===== config.mk =====
export PLATFORM = asap7
export DESIGN_NAME = multicycle_controller
export DESIGN_NICKNAME = d
export VERILOG_FILES = /design/src/rtl/riscv_ctrl_pkg.sv /design/src/rtl/mc_perf_counters.sv /design/src/rtl/multicycle_controller.sv
export SDC_FILE = /design/constraint.sdc
export NUM_CORES = 1
export LEC_CHECK = 0
export BUFFER_PORTS_ARGS = -buffer_cell BUFx2_ASAP7_75t_R
export CAP_MARGIN = 40
export CELL_PAD_IN_SITES_DETAIL_PLACEMENT = 1
export CELL_PAD_IN_SITES_GLOBAL_PLACEMENT = 1
export CORE_MARGIN = 3
export CORE_UTILIZATION = 29
export CORNER = BC
export CTS_CLUSTER_DIAMETER = 5
export CTS_CLUSTER_SIZE = 12
export DETAILED_ROUTE_END_ITERATION = 7
export PLACE_DENSITY = 0.79
export SETUP_SLACK_MARGIN = 40.0
export SLEW_MARGIN = 20
export SYNTH_ARGS = -nofsm -noshare
export SYNTH_HDL_FRONTEND = slang
export SYNTH_SLANG_ARGS = --single-unit

===== constraint.sdc =====
# times in ps, capacitances in fF
create_clock -name clk -period 370 [get_ports clk]
set_input_delay 18.5 -clock clk [delete_from_list [all_inputs] [get_ports clk]]
set_output_delay 18.5 -clock clk [all_outputs]
set_load 1 [all_outputs]

===== src/rtl/riscv_ctrl_pkg.sv =====
// Shared encodings for the multicycle RISC-V sequencing controller:
// FSM states, major opcodes, ALU operation and ALU B-source selects.
package riscv_ctrl_pkg;

  typedef enum logic [2:0] {
    S_FETCH  = 3'd0,
    S_DECODE = 3'd1,
    S_EXEC   = 3'd2,
    S_MEM    = 3'd3,
    S_WB     = 3'd4,
    S_HALT   = 3'd5
  } state_e;

  localparam logic [6:0] OP_R      = 7'b0110011;
  localparam logic [6:0] OP_IALU   = 7'b0010011;
  localparam logic [6:0] OP_LOAD   = 7'b0000011;
  localparam logic [6:0] OP_STORE  = 7'b0100011;
  localparam logic [6:0] OP_BRANCH = 7'b1100011;

  localparam logic [2:0] ALU_ADD   = 3'b000;
  localparam logic [2:0] ALU_SUB   = 3'b001;
  localparam logic [2:0] ALU_RTYPE = 3'b010;
  localparam logic [2:0] ALU_ITYPE = 3'b011;

  localparam logic [1:0] SRCB_RS2  = 2'b00;
  localparam logic [1:0] SRCB_FOUR = 2'b01;
  localparam logic [1:0] SRCB_IMM  = 2'b10;

endpackage


===== src/rtl/mc_perf_counters.sv =====
// Cycle and retired-instruction counters for the multicycle controller.
// Both wrap modulo 2^32 and freeze while the core is halted.
module mc_perf_counters (
  input  logic        clk,
  input  logic        reset,
  input  logic        halted,
  input  logic        retire,
  output logic [31:0] cycle_count,
  output logic [31:0] instret
);

  logic [31:0] cycle_q;
  logic [31:0] instret_q;

  // count live cycles and retirements, cleared by reset
  always_ff @(posedge clk or posedge reset) begin
    if (reset) begin
      cycle_q   <= '0;
      instret_q <= '0;
    end else begin
      if (!halted) cycle_q <= cycle_q + 32'd1;
      if (retire)  instret_q <= instret_q + 32'd1;
    end
  end

  assign cycle_count = cycle_q;
  assign instret     = instret_q;

endmodule


===== src/rtl/multicycle_controller.sv =====
// Multicycle FETCH/DECODE/EXEC/MEM/WB sequencer for the RISC-V datapath.
// Define MC_PERF_COUNTERS_EN to add the cycle_count/instret outputs.
module multicycle_controller
  import riscv_ctrl_pkg::*;
(
  input  logic        clk,
  input  logic        reset,
  input  logic [6:0]  opcode,
  input  logic        zero,
  input  logic        mem_ready,
  output logic        pc_write,
  output logic        ir_write,
  output logic        reg_write,
  output logic        mem_read,
  output logic        mem_write,
  output logic        alu_src_a,
  output logic [1:0]  alu_src_b,
  output logic [2:0]  alu_op,
  output logic        mem_to_reg,
  output logic        pc_src,
  output logic        halted,
  output logic [2:0]  state
`ifdef MC_PERF_COUNTERS_EN
  ,
  output logic [31:0] cycle_count,
  output logic [31:0] instret
`endif
);

  state_e state_q;
  state_e state_d;

  // next-state: X/Z or unknown opcodes and illegal codes fall into HALT
  always_comb begin
    state_d = state_q;
    case (state_q)
      S_FETCH:  if (mem_ready) state_d = S_DECODE;
      S_DECODE: begin
        case (opcode)
          OP_R, OP_IALU, OP_LOAD,
          OP_STORE, OP_BRANCH: state_d = S_EXEC;
          default:             state_d = S_HALT;
        endcase
      end
      S_EXEC: begin
        case (opcode)
          OP_R, OP_IALU:     state_d = S_WB;
          OP_LOAD, OP_STORE: state_d = S_MEM;
          OP_BRANCH:         state_d = S_FETCH;
          default:           state_d = S_HALT;
        endcase
      end
      S_MEM: begin
        case (opcode)
          OP_LOAD:  if (mem_ready) state_d = S_WB;
          OP_STORE: if (mem_ready) state_d = S_FETCH;
          default:  state_d = S_HALT;
        endcase
      end
      S_WB:    state_d = S_FETCH;
      S_HALT:  state_d = S_HALT;
      default: state_d = S_HALT;
    endcase
  end

  // state register, forced to FETCH asynchronously
  always_ff @(posedge clk or posedge reset) begin
    if (reset) state_q <= S_FETCH;
    else       state_q <= state_d;
  end

  // strobes decoded from state/opcode, gated by reset so nothing writes
  always_comb begin
    pc_write   = 1'b0;
    ir_write   = 1'b0;
    reg_write  = 1'b0;
    mem_read   = 1'b0;
    mem_write  = 1'b0;
    alu_src_a  = 1'b0;
    alu_src_b  = SRCB_RS2;
    alu_op     = ALU_ADD;
    mem_to_reg = 1'b0;
    pc_src     = 1'b0;
    halted     = 1'b0;
    case (state_q)
      S_FETCH: begin
        mem_read  = 1'b1;
        alu_src_b = SRCB_FOUR;
        ir_write  = mem_ready;
        pc_write  = mem_ready;
      end
      S_DECODE: alu_src_b = SRCB_IMM;
      S_EXEC: begin
        alu_src_a = 1'b1;
        case (opcode)
          OP_R:    alu_op = ALU_RTYPE;
          OP_IALU: begin
            alu_src_b = SRCB_IMM;
            alu_op    = ALU_ITYPE;
          end
          OP_LOAD, OP_STORE: alu_src_b = SRCB_IMM;
          OP_BRANCH: begin
            alu_op   = ALU_SUB;
            pc_src   = 1'b1;
            pc_write = zero;
          end
          default: alu_src_a = 1'b1;
        endcase
      end
      S_MEM: begin
        mem_read  = (opcode == OP_LOAD);
        mem_write = (opcode == OP_STORE);
      end
      S_WB: begin
        reg_write  = 1'b1;
        mem_to_reg = (opcode == OP_LOAD);
      end
      S_HALT:  halted = 1'b1;
      default: halted = 1'b0;
    endcase
    if (reset) begin
      pc_write   = 1'b0;
      ir_write   = 1'b0;
      reg_write  = 1'b0;
      mem_read   = 1'b0;
      mem_write  = 1'b0;
      alu_src_a  = 1'b0;
      alu_src_b  = SRCB_RS2;
      alu_op     = ALU_ADD;
      mem_to_reg = 1'b0;
      pc_src     = 1'b0;
      halted     = 1'b0;
    end
  end

  assign state = state_q;

`ifdef MC_PERF_COUNTERS_EN
  logic retire;
  logic halt_next;

  // the decode cycle that discovers an illegal opcode is not counted
  assign halt_next = (state_d == S_HALT);
  assign retire = (state_q == S_WB)
               || (state_q == S_MEM && opcode == OP_STORE && mem_ready)
               || (state_q == S_EXEC && opcode == OP_BRANCH);

  mc_perf_counters u_perf (
    .clk         (clk),
    .reset       (reset),
    .halted      (halt_next),
    .retire      (retire),
    .cycle_count (cycle_count),
    .instret     (instret)
  );
`endif

endmodule


Word-level counts from Yosys, hierarchy flattened
Index checks and enable logic that the tools add are counted.
{ "totals": {"output_inout_bits": 17, "inputBits": 11, "wordCells": 53, "regBits": 3} }
{ "op_classes": {"eq_ne": 13, "mux": 33, "reduce_logical": 6} }
{ "op_table": {"columns": ["op", "count"], "rows": [
  ["$mux 1", 18],
  ["$mux 3", 5],
  ["$pmux 3 s5", 1],
  ["$eq 7x6->1 const B", 2],
  ["$pmux 2 s3", 2],
  ["$pmux 3 s3", 1],
  ["$eq 7x2->1 const B", 1],
  ["$eq 7x5->1 const B", 1],
  ["$eq 7x7->1 const B", 1],
  ["$eq 3x2->1 const B", 2],
  ["$eq 3x3->1 const B", 2],
  ["$mux 2", 3],
  ["$ne 3x3->1 const B", 2],
  ["$pmux 3 s2", 1],
  ["$reduce_or 5->1", 1],
  ["$pmux 1 s2", 2],
  ["$reduce_or 2->1", 2],
  ["$eq 3x1->1 const B", 1],
  ["$logic_not 3->1", 1],
  ["$reduce_and 3->1", 1],
  ["$reduce_or 3->1", 1],
  ["$ne 2x2->1 const B", 1]
]} }

Depth between registers and ports, before layout
Gate-level depths: netlist of run 1.
{ "logic_depth": {"ltp_word": 5, "depth_mapped": 5, "depth_no_buf": 4} }

Least setup slack after synthesis of run 1
No wires, ideal clock.
{ "synth_timing": {"path_kind": "reg-to-output", "start": "reg state_q[1] (netlist: state[1])", "end": "out pc_write", "required_time_ps": 351.5, "n_path_buf": 1, "slack_ps": 196.2, "arrival_time_ps": 155.3, "stages_incl_launch_ff": 6, "cell_sequence": "DFFASRHQNx1 INVx5 AND4x1 BUFx6f AND5x2 AO21x2"} }
{ "synth_via": {"elab_chain_cells": 3, "word_cells_on_any_way": 4, "cone_classes": "eq/ne: 1; mux: 2; reduce/logical: 1"} }
{ "synth_rtl": {"columns": ["item", "line_no", "text"], "rows": [
  ["start: declaration", "multicycle_controller.sv:30", "state_e state_q;"],
  ["start signal: assignment", "multicycle_controller.sv:69", "else state_q <= state_d;"],
  ["$eq 3x2->1 / $logic_not 3->1 (equally long branches)", "multicycle_controller.sv:85", "case (state_q)"],
  ["$pmux 1 s2 *", "multicycle_controller.sv:85", null],
  ["$mux 1 *", "multicycle_controller.sv:121", "if (reset) begin"],
  ["end: declaration", "multicycle_controller.sv:11", "output logic pc_write,"]
]} }
Mark *: on every way between the ends. The rest lies on a longest branch, timed or not.

Worst setup path in the final report of run 1
{ "layout_timing": {"start": "reg state_q[2] (netlist: state[2])", "end": "out pc_write"} }
The elaborated chain is that of the path after synthesis.

==> impl_metrics.sql, run 1 <==
INSERT INTO impl_metrics (metric_group, metric, value, unit) VALUES
('logic_synthesis', 'synth-seq-area-share', '16.5', '%'),
('critical_path', 'worst_ep_required_time', '352', 'ps'),
('sta', 'final.period_utilization', '57.3', '%'),
('logic_synthesis', 'synth_cells', '63', ''),
('power_and_ir_drop', 'power_density', '3900', 'mW/mm2'),
('placement', 'gp_congestion', '0.446', ''),
('logic_synthesis', 'ys_warn_count', '1', ''),
('clock_network', 'clock_path_buffers', '2', ''),
('global_route', 'grt_start_max_net_pins', '12', ''),
('global_route', 'global_route_overflow', '0', ''),
('logic_synthesis', 'ys_types', '27', ''),
('layout', 'share_of_post_route_cells_with_drive_strength_above_1', '53.3', '%'),
('placement', 'placed_cells_incl_taps', '121', ''),
('layout', 'fin_cells', '126', ''),
('critical_path', 'startpoint_type', 'flop', ''),
('detailed_routing', 'route.antenna.remaining_nets', '0', ''),
('outcome', 'status', 'finished, final reports clean', ''),
('die', 'start_util', '31.2', '%'),
('logic_synthesis', 'synth_top_cells_by_area', 'DFFASRHQNx1_ASAP7_75t_R, AND3x1_ASAP7_75t_R, AND2x2_ASAP7_75t_R', ''),
('detailed_routing', 'detailed_routing_iterations_pass_1', '2', ''),
('placement', 'place_worst_setup_slack', '185', 'ps'),
('sta', 'maxSlewViolCount', '0', ''),
('clock_network', 'cts_max_level', '1', ''),
('power_and_ir_drop', 'worst_ir_drop_vdd', '1.14', 'mV'),
('layout', 'fin_util', '44.6', '%'),
('detailed_routing', 'detailroute.via_count', '681', ''),
('logic_synthesis', 'yosysTopAreaCellShare', '16.5', '%'),
('critical_path', 'critical_path_arrival', '194', 'ps'),
('placement', 'post_dp_cell_area', '9.48', 'um2'),
('detailed_routing', 'drtIter0Drc', '13', ''),
('global_route', 'number_of_global_route_vias_before_repair', '713', ''),
('layout', 'syn_to_final_growth', '43.0', '%'),
('critical_path', 'critical_path.reg2reg.startpoint', 'state[0]', ''),
('critical_path', 'crit_path_end_kind', 'primary output', ''),
('layout', 'multiInputGateArea', '4.86', 'um2'),
('layout', 'fillers', '179', ''),
('layout', 'postLayoutCellArea', '9.84', 'um2'),
('layout', 'total_area_of_sequential_cells', '1.14', 'um2'),
('clock_network', 'cts_tree', 'built', ''),
('die', 'rows', '17', ''),
('die', 'die_w', '10.9', 'um'),
('power_and_ir_drop', 'power', '0.0384', 'mW'),
('die', 'i_o_pin_count', '28', ''),
('logic_synthesis', 'synth_commonest_cells', 'AND3x1_ASAP7_75t_R, AND2x2_ASAP7_75t_R, INVx1_ASAP7_75t_R', ''),
('sta', 'worst-slew-pin-transition', '67.4', 'ps'),
('critical_path', 'rr_endpoint', 'state[1]', ''),
('logic_synthesis', 'fraction_of_synthesis_flops_using_an_asynchronous_set_or_reset_pin', '100', '%'),
('placement', 'placement.io_buffers', '26', ''),
('critical_path', 'ff2ff_path_depth', '4', ''),
('sta', 'fin_crit', '212', 'ps'),
('logic_synthesis', 'ys.flop_type', 'DFFASRHQNx1_ASAP7_75t_R', ''),
('logic_synthesis', 'post_synthesis_register_bit_count', '3', ''),
('sta', 'finClkSkew', '0.712', 'ps'),
('sta', 'totalNegativeSetupSlack', '0', 'ps'),
('clock_network', 'post_cts_hold_buffer_count', '1', ''),
('die', 'die_y', '10.9', 'um'),
('detailed_routing', 'post-route-drc-count', '0', ''),
('job', 'max_cap_violations', '0', ''),
('logic_synthesis', 'synth.most_common_cell', 'AND3x1_ASAP7_75t_R', ''),
('clock_network', 'cts_setup_buffers', '0', ''),
('layout', 'number_of_diodes_added_for_antenna_fixing', '0', ''),
('logic_synthesis', 'syn-mean-instance-area', '0.109', 'um2'),
('placement', 'dp_hpwl', '210', 'um'),
('global_route', 'global_route_wire_length_before_repair', '371', 'um'),
('sta', 'rsz_0062_raised_after_global_routing', 'false', ''),
('layout', 'number_of_flip_flops_in_the_largest_register', '3', ''),
('clock_network', 'cts_buffer_count', '3', ''),
('clock_network', 'clockRootBuffer', 'BUFx2_ASAP7_75t_R', ''),
('critical_path', 'cp_max_fo', '11', ''),
('critical_path', 'timing_worst_setup_path_type', 'reg -> out', ''),
('clock_network', 'clk_pin_slew_worst_paths', '7', 'ps');
## power breakdown
part           total (mW)  internal [mW]  switching [mW]
Sequential        0.00925        0.00925     0.000000238
Clock              0.0207         0.0141         0.00665
Combinational     0.00840        0.00334         0.00506
## cell families (layout without fill, tap and decap cells)
kind of cell | after synthesis | count (layout) | share of synthesized area [%]
flops | 3 | 3 | 16.5
compound gates | 15 | 15 | 26.9
buf+inv | 12 | 39 | 11.7
simple gates | 31 | 31 | 43.6
other cells | 2 | 4 | 1.27
## critical path, cell delays in order (launching register included)
cell and delay, ps:
DFFASRHQNx1_ASAP7_75t_R 67, AND4x1_ASAP7_75t_R 39, AND5x2_ASAP7_75t_R 32, AO21x2_ASAP7_75t_R 16, BUFx2_ASAP7_75t_R 13
## layout by cell type, fill, tap and decap left out
master / n
AND2x2_ASAP7_75t_R: 7
AND3x1_ASAP7_75t_R: 11
AND4x1_ASAP7_75t_R: 4
AND4x2_ASAP7_75t_R: 1
AND5x2_ASAP7_75t_R: 1
AO21x1_ASAP7_75t_R: 3
AO21x2_ASAP7_75t_R: 1
AO32x1_ASAP7_75t_R: 2
AOI211x1_ASAP7_75t_R: 1
AOI21x1_ASAP7_75t_R: 3
BUFx2_ASAP7_75t_R: 31
DFFASRHQNx1_ASAP7_75t_R: 3
INVx1_ASAP7_75t_R: 6
INVx2_ASAP7_75t_R: 1
INVx5_ASAP7_75t_R: 1
NAND2x1_ASAP7_75t_R: 2
NOR2x1_ASAP7_75t_R: 4
OA211x2_ASAP7_75t_R: 1
OA21x2_ASAP7_75t_R: 1
OA22x2_ASAP7_75t_R: 1
OA31x2_ASAP7_75t_R: 1
OA33x2_ASAP7_75t_R: 1
OR2x2_ASAP7_75t_R: 1
TIEHIx1_ASAP7_75t_R: 3
TIELOx1_ASAP7_75t_R: 1
## routing by layer
layer  share of wire [%]  global-route usage, %  wire, um  vias up
M1                     -                      -         -      278
M7                     0                      0         0        -
M2                    32                   4.06        75      342
M6                     0                      0         0        0
M4                    14                   2.05        34       17
M3                    40                   4.03        96       44
M5                    13                   2.17        31        0
## cell type report
type / count / area share [%]
flip-flops and latches: 3 / 11.6
well taps: 34 / 10.1
repair buffers: 27 / 20.0
multi-input cells: 46 / 49.3
inverters: 8 / 4.30
tie cells: 4 / 1.78
clock buffers: 4 / 2.96
## how the worst max path moves through the flow
stage	depth (start not counted)	end	slack (ps)
finish	4	pc_write	158
global route	4	pc_write	151
CTS	4	pc_write	157
detailed placement	4	pc_write	185
global placement	4	pc_write	188
floorplan	5	pc_write	196
Note: power is estimated with default switching activity, not from simulation.
==> run 2: changes to the inputs <==
Clock period 370 ps to 200 ps, I/O delays scaled along.
==> run 2 against run 1 <==
Sequential power is 85% higher. Via count is 11% higher. First-iteration DRC count is 38% higher. Clock power is 80% higher. Sequential share of layout area is 1.5 points lower. Combinational power is 88% higher. Power is 83% higher. Worst hold slack worse by 7.6 ps. Routed wire length is 11% higher. Critical path type unchanged. Critical endpoint is now alu_op[0]. Largest power group unchanged. Highest routed layer unchanged.
==> impl_metrics.sql, run 2 (synthesis results as in run 1) <==
INSERT INTO impl_metrics (metric_group, metric, value, unit) VALUES
('outcome', 'status', 'finished, final reports clean', ''),
('die', 'die_area', '118', 'um2'),
('detailed_routing', 'm2_length', '82', 'um'),
('sta', 'totalNegativeSetupSlack', '0', 'ps'),
('clock_network', 'cts_tree', 'built', ''),
('layout', 'total_area_of_sequential_cells', '1.14', 'um2'),
('clock_network', 'clock_path_buffers', '2', ''),
('global_route', 'global_route_overflow', '0', ''),
('detailed_routing', 'dr_wl_m4', '27', 'um'),
('critical_path', 'critical-path-slowest-cell', 'DFFASRHQNx1_ASAP7_75t_R', ''),
('critical_path', 'worst_ep_required_time', '190', 'ps'),
('die', 'core', '22.1', 'um2'),
('global_route', 'grt_start_max_net_pins', '11', ''),
('sta', 'setup_ws', '18.5', 'ps'),
('critical_path', 'critical_path.reg2reg.startpoint', 'state[0]', ''),
('job', 'max_cap_violations', '0', ''),
('placement', 'placement.io_buffers', '26', ''),
('critical_path', 'critical_path.cell_chain', 'BUFx6f -> INVx5 -> AND4x2 -> AND4x2 -> OR2x2 -> BUFx3', ''),
('layout', 'num-nets-final', '115', ''),
('critical_path', 'critical_path_arrival', '172', 'ps'),
('critical_path', 'worst_path_most_repeated_cell', 'AND4x2_ASAP7_75t_R', ''),
('clock_network', 'cts_max_level', '1', ''),
('detailed_routing', 'detailroute.via_count', '754', ''),
('critical_path', 'timing_worst_setup_path_type', 'reg -> out', ''),
('critical_path', 'ff2ff_path_depth', '6', ''),
('sta', 'fin_crit', '182', 'ps'),
('layout', 'share_of_post_route_cells_with_drive_strength_above_1', '60.2', '%'),
('detailed_routing', 'wl_m3', '121', 'um'),
('sta', 'final.period_utilization', '90.8', '%'),
('critical_path', 'setup.reg_to_reg.worst_slack', '45', 'ps'),
('critical_path', 'cp_max_fo', '6', ''),
('die', 'start_util', '31.2', '%'),
('detailed_routing', 'post-route-drc-count', '0', ''),
('layout', 'highest_count_cells_in_the_layout_ignoring_fill_and_taps', 'BUFx2_ASAP7_75t_R, BUFx3_ASAP7_75t_R, AND3x1_ASAP7_75t_R', ''),
('critical_path', 'critical-path-max-stage-delay', '40', 'ps'),
('critical_path', 'rr_endpoint', 'state[2]', ''),
('worst_hold_path', 'min_path_type', 'in -> async', ''),
('layout', 'syn_to_final_growth', '64.8', '%'),
('detailed_routing', 'drtIter0Drc', '18', ''),
('layout', 'multiInputGateArea', '4.99', 'um2'),
('layout', 'number_of_diodes_added_for_antenna_fixing', '0', ''),
('placement', 'place_worst_setup_slack', '29.3', 'ps'),
('power_and_ir_drop', 'sw_power', '0.0207', 'mW'),
('die', 'die_y', '10.9', 'um'),
('layout', 'fillers', '184', ''),
('sta', 'timing_hold_violations_final', '0', ''),
('power_and_ir_drop', 'clk_pwr_share', '53.1', '%'),
('clock_network', 'clk_pin_slew_worst_paths', '7', 'ps'),
('layout', 'layout_commonest_cell', 'BUFx2_ASAP7_75t_R', ''),
('power_and_ir_drop', 'power_density', '6180', 'mW/mm2'),
('sta', 'setup_violations', '0', ''),
('critical_path', 'startpoint_type', 'flop', ''),
('placement', 'dp_hpwl', '224', 'um'),
('power_and_ir_drop', 'combinationalPowerShare', '22.5', '%'),
('detailed_routing', 'detailed_routing_iterations_pass_1', '2', ''),
('detailed_routing', 'wl_per_cell', '1.93', 'um'),
('critical_path', 'crit_path_end_kind', 'primary output', ''),
('detailed_routing', 'detail_route.wirelength', '265', 'um'),
('power_and_ir_drop', 'seq_power_share', '24.4', '%'),
('sta', 'rsz_0062_raised_after_global_routing', 'true', ''),
('die', 'i_o_pin_count', '28', ''),
('detailed_routing', 'route.antenna.remaining_nets', '0', ''),
('power_and_ir_drop', 'power.leakage', '8.26', 'nW'),
('placement', 'gp_congestion', '0.449', ''),
('power_and_ir_drop', 'switching_fraction', '29.6', '%'),
('die', 'die_w', '10.9', 'um'),
('power_and_ir_drop', 'internal-power', '0.0493', 'mW'),
('global_route', 'groute.usage.overall', '2.68', '%'),
('global_route', 'global_route_wire_length_before_repair', '408', 'um'),
('detailed_routing', 'via_per_inst', '5.50', ''),
('clock_network', 'clockRootBuffer', 'BUFx2_ASAP7_75t_R', ''),
('clock_network', 'clock_latency_on_the_worst_skew_pair', '25', 'ps'),
('sta', 'achievable-frequency', '5510', 'MHz'),
('clock_network', 'cts_sinks', '3', ''),
('critical_path', 'worst_path_dominant_cell_family', 'simple AND/OR/NAND/NOR gates', ''),
('layout', 'number_of_flip_flops_in_the_largest_register', '3', ''),
('sta', 'maxSlewHeadroom', '86.2', '%'),
('sta', 'worst-slew-pin-transition', '44.2', 'ps'),
('critical_path', 'timing.critical_path.buf_inv', '3', ''),
('critical_path', 'crit_path_start', 'state[1]', ''),
('die', 'rows', '17', ''),
('sta', 'finClkSkew', '0.830', 'ps'),
('power_and_ir_drop', 'worst_ir_drop_vdd', '1.84', 'mV'),
('global_route', 'number_of_global_route_vias_before_repair', '772', ''),
('clock_network', 'cts_buffer_count', '3', ''),
('sta', 'maxSlewViolCount', '0', '');
-- run 2: worst max-delay path by stage --
stage,endpoint,slack (ps),cells past startpoint
after floorplan,alu_op[0],42,5
after global placement,alu_op[0],33,5
after detailed placement,pc_write,29,5
after CTS,alu_op[0],18,6
after global routing,pc_write,13,6
final,alu_op[0],18,6
-- run 2: timing repair --
| action | CTS | global route |
|---|---|---|
| setup endpoints to repair | 11 | 12 |
| hold endpoints to repair | 3 | 0 |
| pin swaps | 4 | 2 |
| resized for setup | 13 | 5 |
| hold buffers | 1 | 0 |
| setup buffers | 8 | 2 |
-- run 2: cell type report --
class	count	area share, %
Clock buffer	4	2.57
Inverter	8	3.86
Multi-Input combinational cell	46	44.0
Sequential cell	3	10.0
Tap cell	34	8.74
Tie cell	4	1.54
Timing Repair Buffer	38	29.3
-- run 2: tightest hold or removal path, cell delays in order --
cell and delay [ps]:
BUFx2_ASAP7_75t_R 10, BUFx2_ASAP7_75t_R 14, INVx2_ASAP7_75t_R 10
-- run 2: power groups by stage --
stage                     Sequential (mW)  Combinational [mW]  Clock, mW
final                              0.0171              0.0158     0.0372
after global routing               0.0171              0.0167     0.0390
after CTS                          0.0171              0.0157     0.0373
after detailed placement           0.0174              0.0152          0
after global placement             0.0174              0.0151          0
after floorplan                    0.0174             0.00685          0
-- run 2: per-stage QoR --
step | utilization, % | power, mW | hold slack (ps) | instances | instance area, um2
2_1_floorplan | - | 0.0242 | -1.10 | 65 | 6.97
3_3_place_gp | 43.4 | 0.0324 | 17.9 | 122 | 9.56
3_5_place_dp | 43.4 | 0.0326 | 18.5 | 122 | 9.56
4_1_cts | 49.8 | 0.0702 | 0.259 | 135 | 11.0
5_1_grt | 51.4 | 0.0728 | 0.487 | 137 | 11.3
6_report | 51.4 | 0.0701 | 0.536 | 137 | 11.3
-- run 2: routing by layer --
| layer | GRT usage [%] | share of wire (%) |
|---|---|---|
| M2 | 4.77 | 31 |
| M3 | 4.90 | 46 |
| M4 | 0.992 | 10 |
| M5 | 2.57 | 12 |
| M6 | 0 | 0 |
| M7 | 0 | 0 |
